<file path="config.mk">
export PLATFORM = ihp-sg13g2
export DESIGN_NAME = fifo_wr_arbiter
export DESIGN_NICKNAME = d
export VERILOG_FILES = /design/src/rtl/fifo_arb_pkg.sv /design/src/rtl/fifo_wr_arbiter_rr_pick.sv /design/src/rtl/fifo_wr_arbiter.sv
export SDC_FILE = /design/constraint.sdc
export NUM_CORES = 1
export LEC_CHECK = 0
export BUFFER_PORTS_ARGS = -buffer_cell sg13g2_buf_2
export CORE_UTILIZATION = 40
export CTS_CLUSTER_SIZE = 8
export DETAILED_ROUTE_END_ITERATION = 12
export GPL_ROUTABILITY_DRIVEN = 0
export PLACE_DENSITY = 0.65
export SLEW_MARGIN = 20
export SYNTH_ARGS = -nofsm -noshare
export SYNTH_HDL_FRONTEND = slang
export SYNTH_SLANG_ARGS = --single-unit
</file>
<file path="constraint.sdc">
create_clock -name wclk -period 3.9 [get_ports wclk]
set_input_delay 0.195 -clock wclk [delete_from_list [all_inputs] [get_ports wclk]]
set_output_delay 0.195 -clock wclk [all_outputs]
set_load 0.1 [all_outputs]
</file>
<file path="src/rtl/fifo_arb_pkg.sv">
// fifo_arb_pkg: shared types and helpers for the FIFO write-side arbiter
//   arb_state_t : arbiter FSM states (IDLE = free to grant, BURST = packet owns grant)
//   pack_beat   : builds the {src_id, last, payload} word written into the FIFO
package fifo_arb_pkg;

    typedef enum logic [0:0] {IDLE, BURST} arb_state_t;

    // Widest packed beat the helper can build; callers truncate to their own width.
    localparam int PACK_MAX = 1024;

    function automatic logic [PACK_MAX-1:0] pack_beat(
        input logic [PACK_MAX-1:0] id,
        input logic                last,
        input logic [PACK_MAX-1:0] data,
        input int                  width
    );
        return (id << (width + 1)) | (PACK_MAX'(last) << width) | data;
    endfunction

endpackage

</file>
<file path="src/rtl/fifo_wr_arbiter_rr_pick.sv">
// rr_pick: combinational round-robin picker
//   req : request vector
//   ptr : index where the search starts (must be < N)
//   any : at least one request is set
//   idx : first set request at or above ptr, wrapping past N-1 to 0
module rr_pick #(
    parameter  int N  = 4,
    localparam int IW = (N > 1) ? $clog2(N) : 1
) (
    input  logic [N-1:0]  req,
    input  logic [IW-1:0] ptr,
    output logic          any,
    output logic [IW-1:0] idx
);

    logic [IW-1:0] j;

    // Scan from the farthest candidate back to ptr so the nearest one wins.
    always_comb begin
        any = 1'b0;
        idx = '0;
        j   = '0;
        for (int k = N - 1; k >= 0; k--) begin
            j = IW'((32'(ptr) + k) % N);
            if (req[j]) begin
                any = 1'b1;
                idx = j;
            end
        end
    end

endmodule

</file>
<file path="src/rtl/fifo_wr_arbiter.sv">
// fifo_wr_arbiter: round-robin, packet-locked sharing of one sync_fifo write port
//   wclk, rst     : clock, asynchronous active-high reset
//   req_valid     : per-lane beat valid
//   req_last      : per-lane end-of-packet, qualified by req_valid
//   req_data      : per-lane payload, lane i at [i*WIDTH +: WIDTH]
//   req_ready     : per-lane accept, one-hot or zero
//   fifo_w_en     : FIFO write strobe
//   fifo_w_data   : {src_id, last, payload}, held when not writing
//   fifo_full     : FIFO full flag (only ever used registered)
//   busy          : a packet currently owns the grant
//   beat_cnt      : wrapping count of beats written since reset
module fifo_wr_arbiter
    import fifo_arb_pkg::*;
#(
    parameter  int N_REQ     = 4,
    parameter  int WIDTH     = 32,
    parameter  int BURST_MAX = 8,
    localparam int IDW       = $clog2(N_REQ)
) (
    input  logic                   wclk,
    input  logic                   rst,
    input  logic [N_REQ-1:0]       req_valid,
    input  logic [N_REQ-1:0]       req_last,
    input  logic [N_REQ*WIDTH-1:0] req_data,
    output logic [N_REQ-1:0]       req_ready,
    output logic                   fifo_w_en,
    output logic [WIDTH+IDW:0]     fifo_w_data,
    input  logic                   fifo_full,
    output logic                   busy,
    output logic [31:0]            beat_cnt
);

    localparam int FW = WIDTH + IDW + 1;

    arb_state_t     state, state_n;
    logic [IDW-1:0] rr_ptr, rr_n, owner, owner_n, pick, sel;
    logic [7:0]     burst_cnt, cnt_n;
    logic [FW-1:0]  data_q, data_n;
    logic [WIDTH-1:0] lane_data;
    logic           any, full_q, grant, xfer, burst_end;

    function automatic logic [IDW-1:0] nxt(input logic [IDW-1:0] i);
        return (32'(i) == N_REQ - 1) ? '0 : i + 1'b1;
    endfunction

    rr_pick #(.N(N_REQ)) u_pick (
        .req (req_valid),
        .ptr (rr_ptr),
        .any (any),
        .idx (pick)
    );

    // Datapath and handshake. fifo_full reaches the grant only through full_q,
    // because the FIFO's own full depends on fifo_w_en and would form a loop.
    // The grant is also held off while rst is asserted so nothing is accepted
    // during an asynchronous reset.
    always_comb begin
        sel         = (state == BURST) ? owner : pick;
        grant       = !rst && !full_q && (state == BURST || any);
        xfer        = grant && req_valid[sel];
        req_ready   = grant ? (N_REQ'(1) << sel) : '0;
        lane_data   = req_data[sel*WIDTH +: WIDTH];
        data_n      = FW'(pack_beat(PACK_MAX'(sel), req_last[sel], PACK_MAX'(lane_data), WIDTH));
        fifo_w_en   = xfer;
        fifo_w_data = xfer ? data_n : data_q;
        busy        = (state == BURST);
        burst_end   = req_last[sel] || ({1'b0, burst_cnt} + 9'd1 == 9'(BURST_MAX));
    end

    // Next state: nothing moves without a transfer, so full_q and an idle owner
    // both freeze the FSM, pointer and burst count.
    always_comb begin
        state_n = state;
        rr_n    = rr_ptr;
        owner_n = owner;
        cnt_n   = burst_cnt;
        if (xfer && state == IDLE) begin
            if (req_last[sel] || BURST_MAX == 1) begin
                rr_n = nxt(sel);
            end else begin
                owner_n = sel;
                cnt_n   = 8'd1;
                state_n = BURST;
            end
        end else if (xfer) begin
            if (burst_end) begin
                state_n = IDLE;
                rr_n    = nxt(owner);
                cnt_n   = '0;
            end else begin
                cnt_n   = burst_cnt + 8'd1;
            end
        end
    end

    always_ff @(posedge wclk or posedge rst) begin
        if (rst) begin
            state     <= IDLE;
            rr_ptr    <= '0;
            owner     <= '0;
            burst_cnt <= '0;
            full_q    <= 1'b0;
            data_q    <= '0;
            beat_cnt  <= '0;
        end else begin
            state     <= state_n;
            rr_ptr    <= rr_n;
            owner     <= owner_n;
            burst_cnt <= cnt_n;
            full_q    <= fifo_full;
            if (xfer) begin
                data_q   <= data_n;
                beat_cnt <= beat_cnt + 32'd1;
            end
        end
    end

endmodule
</file>
<file path="ihp-sg13g2_excerpts/config.mk">
# From ihp-sg13g2/config.mk (excerpt)
# The design's config.mk overrides what is set with ?=.
export DONT_USE_CELLS += \
sg13g2_lgcp_1 \
sg13g2_sighold \
sg13g2_slgcp_1 \
sg13g2_dfrbp_2
export MIN_ROUTING_LAYER    ?= Metal2
export MAX_ROUTING_LAYER    ?= Metal5
</file>
<file path="ihp-sg13g2_excerpts/tech.lef">
# From ihp-sg13g2/lef/sg13g2_tech.lef (excerpt)
LAYER Metal1
  TYPE ROUTING ;
  DIRECTION HORIZONTAL ;
  PITCH 0.42 ;
  WIDTH 0.16 ;
END Metal1
LAYER Metal2
  TYPE ROUTING ;
  DIRECTION VERTICAL ;
  PITCH 0.48 ;
  WIDTH 0.20 ;
END Metal2
LAYER Metal3
  TYPE ROUTING ;
  DIRECTION HORIZONTAL ;
  PITCH 0.42 ;
  WIDTH 0.20 ;
END Metal3
LAYER Metal4
  TYPE ROUTING ;
  DIRECTION VERTICAL ;
  PITCH 0.48 ;
  WIDTH 0.20 ;
END Metal4
LAYER Metal5
  TYPE ROUTING ;
  DIRECTION HORIZONTAL ;
  PITCH 0.42 ;
  WIDTH 0.20 ;
END Metal5
# From ihp-sg13g2/lef/sg13g2_stdcell.lef (excerpt)
SITE CoreSite
  CLASS CORE ;
  SIZE 0.48 BY 3.78 ;
END CoreSite
</file>
<file path="ihp-sg13g2_excerpts/setRC.tcl">
# From ihp-sg13g2/setRC.tcl (excerpt)
# kohm/um and pF/um, for estimates until the routed wires are extracted.
set_layer_rc -layer Metal2 -resistance 2.53519E-03 -capacitance 1.69121E-04
set_layer_rc -layer Metal3 -resistance 1.54329E-03 -capacitance 1.82832E-04
set_layer_rc -layer Metal4 -resistance 6.31424E-04 -capacitance 1.66454E-04
set_layer_rc -layer Metal5 -resistance 6.84051E-04 -capacitance 8.57431E-05
set_wire_rc -signal -resistance 2.07259E-03 -capacitance 1.73072E-04
set_wire_rc -clock -resistance 2.48603E-03 -capacitance 1.44812E-04
</file>
<file path="ihp-sg13g2_excerpts/cells.lib">
/* Excerpt of the cell library that the flow read, with its values unchanged. It holds, for a
   selection of cell families, the type with the most total area after synthesis of run 1. It also
   covers part of the worst setup path after synthesis of run 1. Delay tables are given for some
   arcs of that path. The other tables are samples, cut to their first index points. Everything else
   is left out. */
/* ihp-sg13g2/lib/sg13g2_stdcell_typ_1p20V_25C.lib */
library (sg13g2_stdcell_typ_1p20V_25C) {
  delay_model : table_lookup;
  capacitive_load_unit (1,pf);
  leakage_power_unit : "1pW";
  time_unit : "1ns";
  voltage_unit : "1V";
  nom_temperature : 25;
  nom_voltage : 1.2;
  operating_conditions (sg13g2_stdcell_typ_1p20V_25C) {
    process : 1;
    temperature : 25;
    voltage : 1.2;
  }
  power_lut_template (POWER_7x7ds1) {
    variable_1 : input_transition_time;
    variable_2 : total_output_net_capacitance;
  }
  lu_table_template (TIMING_DELAY_7x7ds1) {
    variable_1 : input_net_transition;
    variable_2 : total_output_net_capacitance;
  }
  power_lut_template (passive_POWER_7x1ds1) {
    variable_1 : input_transition_time;
  }
  cell (sg13g2_a21oi_2) {
    area : 14.5152;
    pin (Y) {
      direction : "output";
      function : "!((A1*A2)+B1)";
      timing () {
        related_pin : "A2";
        timing_sense : negative_unate;
        timing_type : combinational;
        cell_fall (TIMING_DELAY_7x7ds1) {
          index_1 ("0.0186, 0.0966, 0.174, 0.3294, 0.6408, 1.263, 2.5074");
          index_2 ("0.001, 0.0468, 0.078, 0.1296, 0.216, 0.36, 0.6");
          values ( \
            "0.0407251, 0.137925, 0.202065, 0.307787, 0.48467, 0.778815, 1.269", \
            "0.0687005, 0.175312, 0.239961, 0.345859, 0.522582, 0.817359, 1.30722", \
            "0.0866366, 0.20758, 0.274904, 0.381935, 0.558917, 0.853367, 1.34405", \
            "0.11129, 0.26087, 0.336004, 0.449969, 0.630277, 0.925324, 1.41572", \
            "0.144108, 0.344108, 0.436008, 0.566609, 0.763178, 1.06845, 1.56157", \
            "0.187736, 0.467709, 0.587161, 0.751876, 0.984449, 1.32542, 1.84446", \
            "0.247789, 0.635837, 0.80511, 1.02643, 1.32488, 1.7403, 2.3329" \
          );
        }
      }
    }
    pin (A1) {
      direction : "input";
      capacitance : 0.00581304;
    }
    pin (A2) {
      direction : "input";
      capacitance : 0.00608028;
    }
    pin (B1) {
      direction : "input";
      capacitance : 0.00564011;
    }
  }
  cell (sg13g2_dfrbpq_1) {
    area : 48.9888;
    cell_leakage_power : 510.516;
    pin (Q) {
      direction : "output";
      function : "IQ";
      timing () {
        related_pin : "CLK";
        timing_sense : non_unate;
        timing_type : rising_edge;
        cell_rise (TIMING_DELAY_7x7ds1) {
          index_1 ("0.0186, 0.0966, 0.174, 0.3294, 0.6408, 1.263, 2.5074");
          index_2 ("0.001, 0.0234, 0.039, 0.0648, 0.108, 0.18, 0.3");
          values ( \
            "0.156312, 0.221556, 0.264872, 0.336742, 0.456284, 0.655461, 0.98727", \
            "0.193883, 0.259702, 0.303134, 0.374646, 0.494267, 0.693571, 1.02603", \
            "0.219552, 0.28525, 0.328671, 0.400172, 0.519756, 0.718981, 1.05283", \
            "0.258003, 0.323679, 0.367198, 0.438686, 0.558207, 0.75734, 1.0894", \
            "0.313349, 0.378983, 0.422406, 0.494019, 0.613563, 0.812697, 1.14462", \
            "0.389671, 0.455303, 0.498808, 0.570266, 0.689911, 0.889149, 1.22102", \
            "0.492522, 0.55849, 0.601935, 0.673454, 0.793027, 0.992345, 1.32417" \
          );
        }
      }
    }
    pin (CLK) {
      direction : "input";
      capacitance : 0.00276968;
      internal_power () {
        rise_power (passive_POWER_7x1ds1) {
          index_1 ("0.0186, 0.0966");
          values ( \
            "0.0110468, 0.0106605" \
          );
        }
      }
    }
    pin (D) {
      direction : "input";
      capacitance : 0.00141962;
    }
    pin (RESET_B) {
      direction : "input";
      capacitance : 0.00508666;
    }
    ff (IQ,IQN) {
      clear : "RESET_B'";
      clocked_on : "CLK";
      next_state : "D";
    }
  }
  cell (sg13g2_mux4_1) {
    area : 38.1024;
    cell_leakage_power : 464.975;
    pin (X) {
      direction : "output";
      function : "(A0*(!S0*!S1))+(A1*(S0*!S1))+(A2*(!S0*S1))+(A3*(S0*S1))";
      internal_power () {
        related_pin : "S1";
        rise_power (POWER_7x7ds1) {
          index_1 ("0.0186, 0.0966, 0.174");
          index_2 ("0.001, 0.0234");
          values ( \
            "0.00743647, 0.00773567", \
            "0.00772987, 0.00809227", \
            "0.00800182, 0.00827592" \
          );
        }
      }
    }
    pin (A0) {
      direction : "input";
      capacitance : 0.0027824;
    }
    pin (A1) {
      direction : "input";
      capacitance : 0.00275974;
    }
    pin (A2) {
      direction : "input";
      capacitance : 0.00278105;
    }
    pin (A3) {
      direction : "input";
      capacitance : 0.00284281;
    }
    pin (S0) {
      direction : "input";
      capacitance : 0.00824878;
    }
    pin (S1) {
      direction : "input";
      capacitance : 0.00501805;
    }
  }
  cell (sg13g2_nand3_1) {
    area : 9.072;
    cell_leakage_power : 87.1848;
    pin (Y) {
      direction : "output";
      function : "!(A*B*C)";
    }
    pin (A) {
      direction : "input";
      capacitance : 0.00287977;
    }
    pin (B) {
      direction : "input";
      capacitance : 0.00300949;
    }
    pin (C) {
      direction : "input";
      capacitance : 0.00297917;
    }
  }
  cell (sg13g2_xnor2_1) {
    area : 14.5152;
    cell_leakage_power : 194.767;
    pin (Y) {
      direction : "output";
      function : "!(A^B)";
    }
    pin (A) {
      direction : "input";
      capacitance : 0.00562179;
    }
    pin (B) {
      direction : "input";
      capacitance : 0.00508831;
    }
  }
}
</file>
-- After elaboration in Yosys (flattened, before gate mapping)
Index checks and enable logic that the tools add are counted.
- $add $sub $neg: 8
- magnitude comparators: 5
- equality and inequality tests: 5
- shifts and indexed selects: 2
- multiplexer cells: 37
- bitwise gates (word level): 4
- reduce and logical (&&, ||, !) cells: 14
- operators with widths (kind ; count):
    128-bit by 8-bit indexed part select with 32-bit output ; 1
    35-bit two-way mux ; 1
    35-bit by 32-bit bitwise OR with 35-bit output ; 1
    35-bit by 33-bit bitwise OR with 35-bit output ; 1
    32-bit by 1-bit adder with 32-bit output (second input constant) ; 1
    8-bit two-way mux ; 4
    2-bit two-way mux ; 11
    2-bit by 3-bit < comparator with 1-bit output (second input constant) ; 5
    1-bit two-way mux ; 14
    1-bit binary-select mux with 2-bit select ; 6
    8-bit by 1-bit adder with 9-bit output (second input constant) ; 1
    9-bit by 4-bit == test with 1-bit output (second input constant) ; 1
    8-bit by 1-bit adder with 8-bit output (second input constant) ; 1
    2-bit by 1-bit adder with 2-bit output (second input constant) ; 3
    3-bit AND reduction ; 2
    2-bit adder (second input constant) ; 2
    2-bit == test (second input constant) ; 2
    1-bit logical AND ; 4
    4-bit two-way mux ; 1
    2-bit AND reduction ; 2
    2-bit nonzero test ; 2
    1-bit by 2-bit left shift with 4-bit output (first input constant) ; 1
    1-bit zero test ; 2
    1-bit logical OR ; 2
    other kinds (3) ; 4
- register bits after elaboration: 81
- input port bits: 139
- output and inout port bits: 73
- word-level logic and storage cells: 82

-- Depth between registers and ports, before layout
Gate-level depths: netlist of run 1.
- depth in word-level cells: 14
- depth in mapped cells: 13
- gate-level depth less buffers: 9

-- Hierarchy
From an unflattened synthesis of run 1, not the netlist that was laid out.
- cells, all modules: 365
- area, all modules: 8228.2 µm²
- by module, submodules not included (module ; times used ; cells an instance ; area an instance (µm²) ; seq. area each (µm²)):
    fifo_wr_arbiter ; 1 ; 353 ; 8097.5 ; 3968.1
    rr_pick ; 1 ; 12 ; 130.6 ; 0.0

-- Worst setup path after synthesis of run 1
Ideal clock, no wire load.
- path kind: flip-flop to flip-flop
- start point: register state (netlist: busy)
- end point: register data_q[33]
- library setup time: 356 ps
- arrival: 2248 ps
- data required time: 3544 ps
- setup slack: 1295 ps
- cell stages (with the launch flop): 11
- buffers on the path: 4
- clock period less this slack: 2605 ps
- cell sequence: dfrbpq_1 > buf_2 > nand2_1 > a221oi_1 > buf_2 > mux2_1 > a21oi_2 > nand2b_1 > buf_4 > buf_4 > o21ai_1
- word-level cells in the longest chain between the ends: 5
- elaborated cells between the ends (all ways): 9
- those cells by class: mux (4); bitwise (2); reduce/logical (3)
- RTL lines (item ; line ; text):
    start, declared ; fifo_wr_arbiter.sv:35 ; arb_state_t state, state_n;
    start signal, assigned ; fifo_wr_arbiter.sv:106 ; state <= state_n;
    2-bit two-way mux ; fifo_wr_arbiter.sv:58 ; sel = (state == BURST) ? owner : pick;
    1-bit binary-select mux with 2-bit select ; fifo_wr_arbiter.sv:60 ; xfer = grant && req_valid[sel];
    1-bit two-way mux (not written as such) ; fifo_wr_arbiter.sv:60 ;
    1-bit logical AND ; fifo_wr_arbiter.sv:60 ;
    35-bit two-way mux * ; - ;
    named net fifo_w_data[33] ; fifo_wr_arbiter.sv:27 ; output logic [WIDTH+IDW:0] fifo_w_data,
    end signal, assigned ; fifo_wr_arbiter.sv:112 ; data_q <= data_n;
    end, declared ; fifo_wr_arbiter.sv:38 ; logic [FW-1:0] data_q, data_n;
Mark *: on every way through the listed nets, which the timed path passes. The rest lies on a longest branch. The select of a mux whose other input is x is not followed.
A chain may end at the register's enable or synchronous reset.

-- Worst setup path in the final report of run 1
- start point: register rr_ptr[1]
- end point: output fifo_w_data[22]
- word-level cells in the longest chain between the ends: 12
- elaborated cells between the ends (all ways): 28
- those cells by class: add/sub (3); shift (1); mux (20); bitwise (1); reduce/logical (3)
- RTL lines (item ; line ; text):
    start, declared ; fifo_wr_arbiter.sv:36 ; logic [IDW-1:0] rr_ptr, rr_n, owner, owner_n, pick, sel;
    start signal, assigned ; fifo_wr_arbiter.sv:107 ; rr_ptr <= rr_n;
    branches (longest 11 deep; another with 2-bit adder) ; - ;
    35-bit two-way mux * ; fifo_wr_arbiter.sv:65 ; fifo_w_data = xfer ? data_n : data_q;
    end, declared ; fifo_wr_arbiter.sv:27 ;
Mark *: on every way between the ends. The select of a mux whose other input is x is not followed.

-- The excerpt's cells in the synthesized netlist of run 1
- cells by type (cell type ; count ; area of all instances (µm²)):
    dfrbpq_1 ; 81 ; 3968.1
    mux4_1 ; 33 ; 1257.4
    xnor2_1 ; 29 ; 420.9
    nand3_1 ; 23 ; 208.7
    a21oi_2 ; 1 ; 14.5
    other types (28) ; 202 ; 2347.8
    total ; 369 ; 8217.3

-- Cell delays on the worst setup path before layout of run 1
Ideal clock, no wire load.
- path kind: flip-flop to flip-flop
- clock arrival at the launching flip-flop: 0.0000 ns
- arc by arc (cell type ; pins ; edges ; input transition (ns) ; output load (pF) ; cell delay (ns)):
    dfrbpq_1 ; CLK->Q ; rise->rise ; 0.0000 ; 0.1052 ; 0.4395
    buf_2 ; A->X ; rise->rise ; 0.4311 ; 0.0284 ; 0.2164
    nand2_1 ; A->Y ; rise->fall ; 0.0792 ; 0.0082 ; 0.0827
    a221oi_1 ; A1->Y ; fall->rise ; 0.0676 ; 0.0027 ; 0.1396
    buf_2 ; A->X ; rise->rise ; 0.1038 ; 0.0180 ; 0.1223
    mux2_1 ; S->X ; rise->rise ; 0.0509 ; 0.0062 ; 0.1104
    a21oi_2 ; A2->Y ; rise->fall ; 0.0428 ; 0.0141 ; 0.0781
    nand2b_1 ; A_N->Y ; fall->fall ; 0.0642 ; 0.0036 ; 0.0924
    buf_4 ; A->X ; fall->fall ; 0.0458 ; 0.0439 ; 0.1054
    buf_4 ; A->X ; fall->fall ; 0.0482 ; 0.0333 ; 0.0992
    o21ai_1 ; A2->Y ; fall->rise ; 0.0406 ; 0.1014 ; 0.7624
- arrival: 2.2484 ns
- data required time: 3.5437 ns
- setup slack: 1.2954 ns

==> summary.txt, run 1 <==
Power
  • Max IR drop VDD: 0.00450 V
  • Pwr/cell area: 435 mW/mm^2
  • LEAKAGE: ~660 nW
  • Total power: 4.75 mW

CTS
  • Clock sink count: 81
  • CTS tree: built
  • Max Buffers Root-to-Sink: 2
  • Num CTS Buffers: 17
  • Clk slew on worst S/H paths: 30 ps
  • CTS resizes: 0
  • Clock tree root buffer cell: buf_8
  • Worst-Skew Late Latency: 290 ps
  • H-Tree Depth: 4

STA
  • FMAX: 0.317 GHz
  • Setup Viol. Count Final: 0
  • Final clock skew: around 3.3 ps
  • Setup_tns: 0 ps
  • Rel. slew slack: 0.765
  • Min Tclk post-route: 3160 ps
  • Final Hold Viols: 0
  • Max-fanout violation count: 1
  • RSZ-0062 raised after global routing: false
  • Max Transition Viols Final: 0
  • Tcrit/Tclk final: 0.810
  • Worst slew pin tran: 589 ps

Die
  • Die Width: between 150 and 200 microns
  • Die area: 0.0318 sq mm
  • Die Y-Extent: about 180 microns
  • Starting density of the core: 0.411
  • Well Taps: 0
  • Core Region: 0.0200 sq mm
  • Cell Rows: 37
  • Io pins: between 200 and 250

Final layout
  • Final core occ: 0.546
  • Cell area after layout: roughly 0.011 sq mm
  • Filler cells: ~1000
  • Area grow syn2layout: 32.9%
  • Layout cell share with drive strength beyond 1: 0.378
  • Layout net count: 745
  • Antenna Cells: 0

Route
  • Total wire length: 19.3 mm
  • ANT nets after route: 0
  • DRC violations left: 0
  • Metal4 Routed Length: around 240 microns
  • Metal3 WL: 9.80 mm
  • Avg WL per Cell: 31.2 microns
  • Metal2 wire length: 9.25 mm
  • Detailed Routing Iterations Pass 1: 4
  • DR iter-0 viols: 172
  • Vias per cell: 5.98
  • Via count: 3700

Setup path
  • Slowest stage delay, CP: 480 ps
  • CP endpoint kind: output port
  • CP max FO: 8
  • Worst Setup Start Kind: flop
  • CP Cell Sequence: nor2b_1 -> or3_1 -> a221oi_1 -> mux2_1 -> a21oi_2 -> nand2b_1 -> inv_8 -> buf_1 -> buf_1 -> buf_1 -> mux2_1 -> buf_2
  • CP required: between 3000 and 4000 ps
  • CP Data Arrival Time: between 2000 and 3000 ps
  • Most numerous cell on the critical path: buf_1
  • CP max stage cell: a221oi_1
  • Kind of critical path: reg2out

Synth
  • Synth cell types: 33
  • Most used DFF post-synth: dfrbpq_1
  • Syn_area_per_cell: 22.3 sq um
  • Register area share after synthesis: 0.483
  • Cell count after synthesis: approximately 370
  • Synthesized area: 0.00822 sq mm
  • Syn_nets: 508
  • Yosys reg bits: 81
  • Synth warn: 1

Placed design
  • Final HPWL DP: 15.9 mm
  • Port bufs: 211
  • Placed cell area: 0.0101 sq mm

Global routing
  • Initial antenna violation count: 0
  • Largest net degree at the start of global routing: 17
  • Total track usage: 0.0814
  • Global-route wire length before repair: 28.7 mm
  • Vias in the first global route: 4086
  • GRT overflow: 0

Run
  • Max-Cap Viols: 0

Status
  • Status: finished with violations
  • Violated checks: fanout limit

Hold path
  • Hold/Removal Path Class: in2reg
[cells in the final DEF, fill, tap and decap left out, types with 3 or more instances in the layout]
cell	count
nand2_1	24
or3_1	5
mux4_1	33
o21ai_1	15
nand4_1	6
nor2_1	10
buf_16	16
mux2_1	41
xor2_1	5
a21o_1	6
a21oi_1	6
and4_1	5
dfrbpq_1	81
and3_1	3
nor3_1	12
buf_1	31
nand2b_1	6
buf_2	213
and2_1	9
nand3b_1	3
xnor2_1	29
inv_1	22
nand3_1	23
[synthesized netlist by cell type, drive strengths merged (3+ instances only)]
cell | instances | share of area
a21o | 6 | 0.0093
a21oi | 7 | 0.0084
and2 | 9 | 0.0099
and3 | 3 | 0.0046
and4 | 5 | 0.0088
buf | 27 | 0.037
dfrbpq | 81 | 0.48
inv | 8 | 0.0068
mux2 | 41 | 0.091
mux4 | 33 | 0.15
nand2 | 24 | 0.021
nand2b | 7 | 0.0084
nand3 | 23 | 0.025
nand3b | 3 | 0.0046
nand4 | 6 | 0.0079
nor2 | 10 | 0.0088
nor3 | 13 | 0.015
o21ai | 15 | 0.017
or3 | 5 | 0.0077
xnor2 | 29 | 0.051
xor2 | 5 | 0.0088
[path summary, 6_finish.rpt]
check                                  start         endpoint  slack (ps)  depth (start not counted)
max in group asynchronous                rst     beat_cnt[25]        3000                          5
worst min-delay path            req_data[44]       data_q[12]         260                          3
min in group asynchronous                rst       data_q[11]         340                          3
worst max-delay path               rr_ptr[1]  fifo_w_data[22]         740                         12
worst min register to register  beat_cnt[31]     beat_cnt[31]         280                          1
worst max register to register     rr_ptr[1]       data_q[22]        1310                         11
[area by class of cell]
class / instances / area (sq um) / share of cell area
inverter: 8 / 56.2 / 0.00515
clock inverter: 15 / 81.6 / 0.00748
multi-input combinational: 253 / 3890 / 0.356
clock buffer: 17 / 749 / 0.0686
timing repair buffer: 245 / 2170 / 0.199
sequential: 81 / 3970 / 0.363
[power breakdown]
part | internal (mW) | switching (mW)
Combinational | 0.849 | 1.45
Sequential | 1.46 | 0.0860
Clock | 0.625 | 0.281
Total | 2.94 | 1.82
[cell families (layout without fill, tap and decap cells)]
| logic type | after synthesis | count (layout) | synth area share |
|---|---|---|---|
| muxes | 74 | 74 | 0.244 |
| xor gates and xnor gates | 34 | 34 | 0.0601 |
| and+or+nand+nor | 113 | 113 | 0.129 |
| AOI/OAI and AO/OA | 32 | 32 | 0.0404 |
| buffers and inverters | 35 | 285 | 0.0437 |
| DFF | 81 | 81 | 0.483 |
[sequential cells by signal, summed over array words and instances, names as in the netlist]
name and cells:
busy 1, owner 2, data_q 35, beat_cnt 32, full_q 1, burst_cnt 8, rr_ptr 2
[routing by layer]
metal / global-route usage / vias to the layer above / part of all wire
Metal4: 0 / 0 / 0.012
Metal2: 0.182 / 1707 / 0.48
Metal3: 0.147 / 48 / 0.51
Metal5: 0 / - / 0
Metal1: - / 1945 / -
[repair_timing]
action,in CTS,in global routing
setup buffers,0,0
endpoints found under the hold margin,0,1
hold buffers,0,1
[per-stage QoR]
stage / std cells / hold slack, ps / worst slack, ps
floorplan: 369 / 227 / 1300
global placement: 586 / 274 / 1060
detailed placement: 586 / 277 / 957
CTS: 618 / 2.61 / 704
global route: 619 / 248 / 497
finish: 619 / 256 / 742
[critical path: cells and delay by family (launching register included)]
family                 cells  cell delay [ps]
AND/OR/NAND/NOR            3              490
buffers and inverters      5              890
AO/OA/AOI/OAI              2              580
multiplexers               2              460
flip-flops                 1              260
No activity file was read; power rests on OpenSTA's default activity.
==> run 2, diff against run 1 <==
ABC_AREA = 1   (was unset)
PLACE_DENSITY = 0.68   (was 0.65)
clock period = 2.9 ns   (was 3.9 ns; I/O delays follow)
==> run 2 against run 1 <==
Compared with the run above: the flow still finishes with violations (fanout limit); synthesized cell count rose by 35%; via count rose by 21%; routed wire length is 16% higher; clock skew grew 7.4 ps; utilization is 8.0 points higher.
==> summary.txt, run 2 <==
Final layout
  • Cell area after layout: 0.0120 sq mm (+9.8%)
  • Largest reg by FF count: data_q
  • Commonest non-fill, non-tap cell in the layout: buf_2
  • Finished Layout Cells: 759 (+23%)
  • Max FFs per register: 35 (unchanged)
  • Layout net count: 885 (+19%)
  • Largest registers: data_q: 35 flops, beat_cnt: 32 flops, burst_cnt: 8 flops
  • Final core occ: 0.626 (+0.0805)
  • Most frequent cells in the layout: buf_2, dfrbpq_1, a22oi_1
  • Layout cell share with drive strength beyond 1: 0.341 (-0.0368)
  • Antenna Cells: 0 (unchanged)
  • Area grow syn2layout: 50.5%

STA
  • Rel. slew slack: 0.880 (+0.115)
  • Setup Viol. Count Final: 0 (unchanged)
  • Final clock skew: 10.6 ps (+7.39 ps)
  • Max-fanout violation count: 1 (unchanged)
  • FMAX: 0.379 GHz
  • Tcrit/Tclk final: 0.909
  • Max Transition Viols Final: 0 (unchanged)
  • Final Hold Viols: 0 (unchanged)
  • Min Tclk post-route: between 2000 and 3000 ps
  • WHS: 221 ps (-34.4 ps)
  • Worst slew pin tran: 302 ps (-287 ps)

Synth
  • Most common cell in the synthesized netlist: dfrbpq_1
  • Synthesized area: 0.00797 sq mm (-3.1%)
  • Cell count after synthesis: 497 (+35%)
  • Synth warn: 1 (unchanged)
  • Yosys reg bits: 81 (unchanged)
  • Syn_nets: 636 (+25%)
  • Synth area leader: dfrbpq_1
  • Yosys top cell area share: 0.498 (+0.0154)
  • Register area share after synthesis: 0.498 (+0.0154)
  • Syn_area_per_cell: 16.0 sq um (-28%)
  • Synth cell types: 30 (-9.1%)
  • Synth top cells by count: dfrbpq_1, a22oi_1, nand2_1
  • Most used DFF post-synth: dfrbpq_1
  • Largest cells by area after synthesis: dfrbpq_1, a22oi_1, nand2_1

Global routing
  • Largest net degree at the start of global routing: 17 (unchanged)
  • Total track usage: 0.0962 (+0.0148)
  • Global-route wire length before repair: 33.3 mm (+16%)
  • GRT overflow: 0 (unchanged)
  • Initial antenna violation count: 0 (unchanged)
  • Vias in the first global route: 4625 (+13%)

Die
  • Die Width: 176 microns (-1.2%)
  • Cell Rows: 36 (-2.7%)
  • Core Region: 0.0191 sq mm (-4.3%)
  • Die Y-Extent: 176 microns (-1.2%)
  • Die area: 0.0310 sq mm (-2.5%)
  • Io pins: 212 (unchanged)
  • Starting density of the core: 0.416 (+0.00544)
  • Well Taps: 0 (unchanged)

Setup path
  • Worst R2R Start: rr_ptr[0]
  • Kind of critical path: reg2out
  • CP Data Arrival Time: 2490 ps (-470 ps)
  • CP endpoint kind: output port
  • Critical path origin: rr_ptr[0]
  • Worst Setup Start Kind: flop
  • CP max FO: 8 (unchanged)
  • CP required: 2760 ps (-940 ps)

Status
  • Violated checks: fanout limit
  • Status: finished with violations

Route
  • Metal2 wire length: 13.5 mm (+45%)
  • Total wire length: 22.5 mm (+16%)
  • Detailed Routing Iterations Pass 1: 4 (unchanged)
  • DR iter-0 viols: 255 (+48%)
  • ANT nets after route: 0 (unchanged)
  • DRC violations left: 0 (unchanged)
  • Metal3 WL: 8.25 mm (-16%)
  • Vias per cell: 5.90 (-1.3%)
  • Metal4 Routed Length: 769 microns (+220%)
  • Via count: 4480 (+21%)
  • Avg WL per Cell: 29.6 microns (-5.0%)

Run
  • Max-Cap Viols: 0 (unchanged)

CTS
  • Max Buffers Root-to-Sink: 2 (unchanged)
  • Clk slew on worst S/H paths: 30 ps (about the same)
  • Clock tree root buffer cell: buf_8
  • CTS tree: built
  • Num CTS Buffers: 17 (unchanged)
  • Clock sink count: 81 (unchanged)
  • Post-CTS Setup Bufs: 0 (unchanged)
  • Worst-Skew Late Latency: 300 ps (about the same)
  • H-Tree Depth: 4 (unchanged)

Power
  • Comb power frac: 0.566 (+0.083)
  • Switching power: 3.07 mW (+69%)
  • Clock power frac: 0.161 (-0.030)
  • Int Pwr: 4.46 mW (+52%)
  • Total power: 7.54 mW (+58%)
  • Switching Fraction: 0.408 (+0.0257)
  • Max IR drop VDD: 0.00959 V (+110%)
  • LEAKAGE: 558 nW (-15%)
  • Pwr/cell area: 629 mW/mm^2 (+44%)
  • Reg power frac: 0.273 (-0.053)

Placed design
  • Dpl cells: 726 (+24%)
  • Final HPWL DP: 19.0 mm (+19%)
  • Port bufs: 211 (unchanged)
  • Placed cell area: 0.0111 sq mm (+10%)

Hold path
  • Min-delay src: req_data[13]
  • Hold/Removal Path Class: in2reg
-- run 2: cell types whose count changed in the layout (fill, tap and decap cells not counted), sizes merged, moves of 4 or more --
cell / change
buf: +15
mux4: -33
inv: +35
a22oi: +63
nor2: +20
or3: -5
and2: -4
nor2b: +6
nand2: +36
a21oi: +39
mux2: -41
and4: -5
a21o: +26
-- run 2: layer usage --
layer / vias up / global-route usage / part of all wire
Metal5: - / 0 / 0
Metal4: 0 / 0 / 0.034
Metal3: 111 / 0.127 / 0.37
Metal2: 2076 / 0.275 / 0.60
Metal1: 2293 / - / -
-- run 2: power groups by stage --
stage | Clock (mW) | Sequential (mW) | Combinational [mW]
2_1_floorplan | 0 | 2.18 | 2.34
3_3_place_gp | 0 | 2.06 | 4.19
3_5_place_dp | 0 | 2.07 | 4.23
4_1_cts | 1.23 | 2.06 | 4.24
5_1_grt | 1.28 | 2.07 | 4.48
6_report | 1.22 | 2.05 | 4.27
-- run 2: cell families (layout without fill, tap and decap cells) --
| logic type | count (synthesis) | count (layout) | share of synthesized area |
|---|---|---|---|
| buffers and inverters | 73 | 335 | 0.0661 |
| AO/OA/AOI/OAI | 159 | 159 | 0.212 |
| flip-flops | 81 | 81 | 0.498 |
| AND/OR/NAND/NOR | 149 | 149 | 0.160 |
| XOR/XNOR | 35 | 35 | 0.0638 |
-- run 2: cell type report --
type | instances | area (sq um)
Clock buffer | 17 | 749
Sequential cell | 81 | 3970
Inverter | 43 | 241
Timing Repair Buffer | 260 | 3470
Multi-Input combinational cell | 343 | 3480
Fill cell | 981 | 7150
Clock inverter | 15 | 81.6
-- run 2: metrics by stage --
step	setup slack [ps]	setup TNS (ps)
floorplan	64.4	0
global placement	478	0
detailed placement	408	0
CTS	79.8	0
global route	-27.8	-80.5
finish	264	0
-- run 2: worst max-delay path: stages, from the launching register on --
cell,delay [ps]
dfrbpq_1,230
buf_2,140
inv_4,40
nand2b_1,50
nand2_1,80
nor2_1,100
nor2_1,60
nand2_1,50
nand3_1,100
nand3_1,80
nand2_2,120
nor2_2,90
nand2_1,60
nand2_1,40
nor2_1,40
nor2b_2,130
inv_2,100
buf_2,130
buf_2,130
a21oi_1,120
a21o_1,160
buf_16,120
-- run 2: worst paths after layout --
check | endpoint | slack [ps] | depth (start not counted)
max in group asynchronous | beat_cnt[10] | 1900 | 5
max | fifo_w_data[21] | 260 | 21
min | data_q[13] | 220 | 4
min in group asynchronous | data_q[0] | 230 | 2
min reg2reg | beat_cnt[11] | 290 | 1
max reg2reg | beat_cnt[31] | 460 | 21
-- run 2: timing repair --
item	CTS	global route
gates resized for setup	0	13
hold buffers	1	0
setup endpoints to repair	0	33
hold endpoints to repair	1	0
==> run 3, diff against run 2 <==
SETUP_SLACK_MARGIN = 0.4   (was unset)
==> run 3 against run 2 <==
Compared with the run above: the flow still finishes with violations (fanout limit); global-route usage increased by 0.22 points; utilization increased by 3.3 points; cell count increased by 4.9%; largest cell class unchanged.
==> summary.txt, run 3 (synthesis results as in run 2) <==
Status
  • Status: finished with violations
  • Violated checks: fanout limit

Route
  • DR iter-0 viols: 261 (+2.4%)
  • Detailed Routing Iterations Pass 1: 5 (+1)
  • Metal3 WL: 8.78 mm (+6.4%)
  • Metal2 wire length: 13.7 mm (+1.4%)
  • DRC violations left: 0 (unchanged)
  • Avg WL per Cell: 29.7 microns (+0.19%)
  • Total wire length: 23.6 mm (+5.1%)
  • ANT nets after route: 0 (unchanged)
  • Metal4 Routed Length: 1.16 mm (+51%)
  • Via count: 4804 (+7.2%)
  • Vias per cell: 6.04 (+2.2%)

Global routing
  • Initial antenna violation count: 0 (unchanged)
  • Largest net degree at the start of global routing: 17 (unchanged)
  • Vias in the first global route: 4629 (+0.086%)
  • Total track usage: 0.0984 (+0.00216)
  • Global-route wire length before repair: 33.9 mm (+1.8%)
  • GRT overflow: 0 (unchanged)

Final layout
  • Layout cell share with drive strength beyond 1: 0.416 (+0.0746)
  • Max FFs per register: 35 (unchanged)
  • Filler cells: 914 (-6.8%)
  • Most frequent cells in the layout: buf_2, dfrbpq_1, a22oi_1
  • Layout net count: 922 (+4.2%)
  • Cell area after layout: 0.0126 sq mm (+5.3%)
  • Commonest non-fill, non-tap cell in the layout: buf_2
  • Largest registers: data_q: 35 flops, beat_cnt: 32 flops, burst_cnt: 8 flops
  • Antenna Cells: 0 (unchanged)
  • Largest reg by FF count: data_q
  • Area grow syn2layout: 58.4%

Setup path
  • CP endpoint kind: output port
  • CP max stage cell: dfrbpq_1
  • Slowest stage delay, CP: 280 ps (+50 ps)
  • CP Cell Sequence: xnor2_1 -> buf_1 -> nand3b_1 -> nand2_1 -> nand2_1 -> nand2b_1 -> a21oi_2 -> nor2_2 -> nand2_2 -> nand2_2 -> nor2_2 -> nor2b_2 -> buf_1 -> buf_2 -> buf_4
  • CP Data Arrival Time: 2320 ps (-170 ps)
  • Worst Setup Start Kind: flop
  • CP required: 2760 ps (about the same)
  • CP max FO: 8 (unchanged)
  • Kind of critical path: reg2out

STA
  • Max-fanout violation count: 1 (unchanged)
  • Setup_tns: 0 ps (unchanged)
  • Final clock skew: 13.1 ps (+2.43 ps)
  • Tcrit/Tclk final: 0.851 (-0.0579)
  • Rel. slew slack: 0.865 (-0.0146)
  • FMAX: 0.405 GHz (+6.8%)
  • Setup Viol. Count Final: 0 (unchanged)
  • Final Hold Viols: 0 (unchanged)
  • RSZ-0062 raised after global routing: true
  • Max Transition Viols Final: 0 (unchanged)
  • Worst slew pin tran: 339 ps (+36.7 ps)
  • Min Tclk post-route: 2470 ps (-168 ps)

Placed design
  • Port bufs: 211 (unchanged)
  • Placed cell area: 0.0111 sq mm (+0.36%)
  • Final HPWL DP: 18.6 mm (-1.9%)

CTS
  • H-Tree Depth: 4 (unchanged)
  • Max Buffers Root-to-Sink: 2 (unchanged)
  • Clk slew on worst S/H paths: 30 ps (about the same)
  • Clock tree root buffer cell: buf_8
  • CTS tree: built
  • Worst-Skew Late Latency: 300 ps (about the same)
  • Num CTS Buffers: 17 (unchanged)
  • Clock sink count: 81 (unchanged)

Die
  • Core Region: 0.0191 sq mm (unchanged)
  • Io pins: 212 (unchanged)
  • Die area: 0.0310 sq mm (unchanged)
  • Die Y-Extent: 176 microns (unchanged)
  • Cell Rows: 36 (unchanged)
  • Starting density of the core: 0.416 (unchanged)
  • Well Taps: 0 (unchanged)
  • Die Width: 176 microns (unchanged)

Power
  • LEAKAGE: 539 nW (-3.5%)
  • Pwr/cell area: 639 mW/mm^2 (+1.6%)
  • Max IR drop VDD: 0.0182 V (+90%)

Run
  • Max-Cap Viols: 0 (unchanged)

Hold path
  • Hold/Removal Path Class: in2reg
run 3: cell count changes in the layout (fill, tap and decap cells not counted), sizes merged:
cell  change
buf      +37
run 3: area by class of cell:
| cell class | count | area, sq um | share of cell area |
|---|---|---|---|
| clock buffer | 17 | 749 | 0.0594 |
| clock inverter | 15 | 81.6 | 0.00647 |
| timing repair buffer | 297 | 3970 | 0.314 |
| multi-input combinational | 343 | 3610 | 0.286 |
| sequential | 81 | 3970 | 0.315 |
| inverter | 43 | 247 | 0.0196 |
run 3: through the flow:
stage / worst slack (ps) / utilization / total power, mW / cells / hold slack [ps]
detailed placement: 362 / 0.582 / 6.33 / 729 / 237
floorplan: 595 / - / 4.53 / 497 / 177
CTS: 412 / 0.635 / 7.66 / 777 / 171
finish: 431 / 0.659 / 8.06 / 796 / 191
global route: 293 / 0.659 / 8.36 / 796 / 187
global placement: 491 / 0.582 / 6.28 / 729 / 239
run 3: power by group:
| group | total (mW) | switching, mW | internal (mW) |
|---|---|---|---|
| combinational | 4.78 | 2.76 | 2.02 |
| clock | 1.22 | 0.376 | 0.840 |
| sequential | 2.06 | 0.105 | 1.96 |
| total | 8.06 | 3.24 | 4.82 |
run 3: what timing repair did:
action                                  CTS  global route
endpoints found under the setup margin   37            54
hold endpoints to repair                  1             0
hold buffers                              1             0
resized for setup                        12            91
pin swaps                                 4            14
setup buffers                            15            19
run 3: final timing paths:
path	startpoint	to	slack, ps	depth (start not counted)
worst min register to register	beat_cnt[6]	beat_cnt[6]	280	1
worst min-delay path	req_data[74]	data_q[10]	190	4
worst max register to register	rr_ptr[0]	burst_cnt[3]	500	25
min in group asynchronous	rst	beat_cnt[12]	230	2
worst max-delay path	rr_ptr[1]	fifo_w_en	430	15
max in group asynchronous	rst	data_q[5]	2090	4
run 3: worst max-delay path, delay by kind of cell (launching register included):
family / cells / cell delay (ps)
AND/OR/NAND/NOR: 9 / 710
AO/OA/AOI/OAI: 1 / 120
flip-flops: 1 / 280
buffers and inverters: 4 / 730
XOR/XNOR: 1 / 200
run 3: metal layers:
metal | track usage | vias to the layer above | part of all wire
Metal1 | - | 2370 | -
Metal2 | 0.275 | 2217 | 0.58
Metal3 | 0.135 | 215 | 0.37
Metal4 | 0.000146 | 2 | 0.049
Metal5 | 0 | - | 0.0010
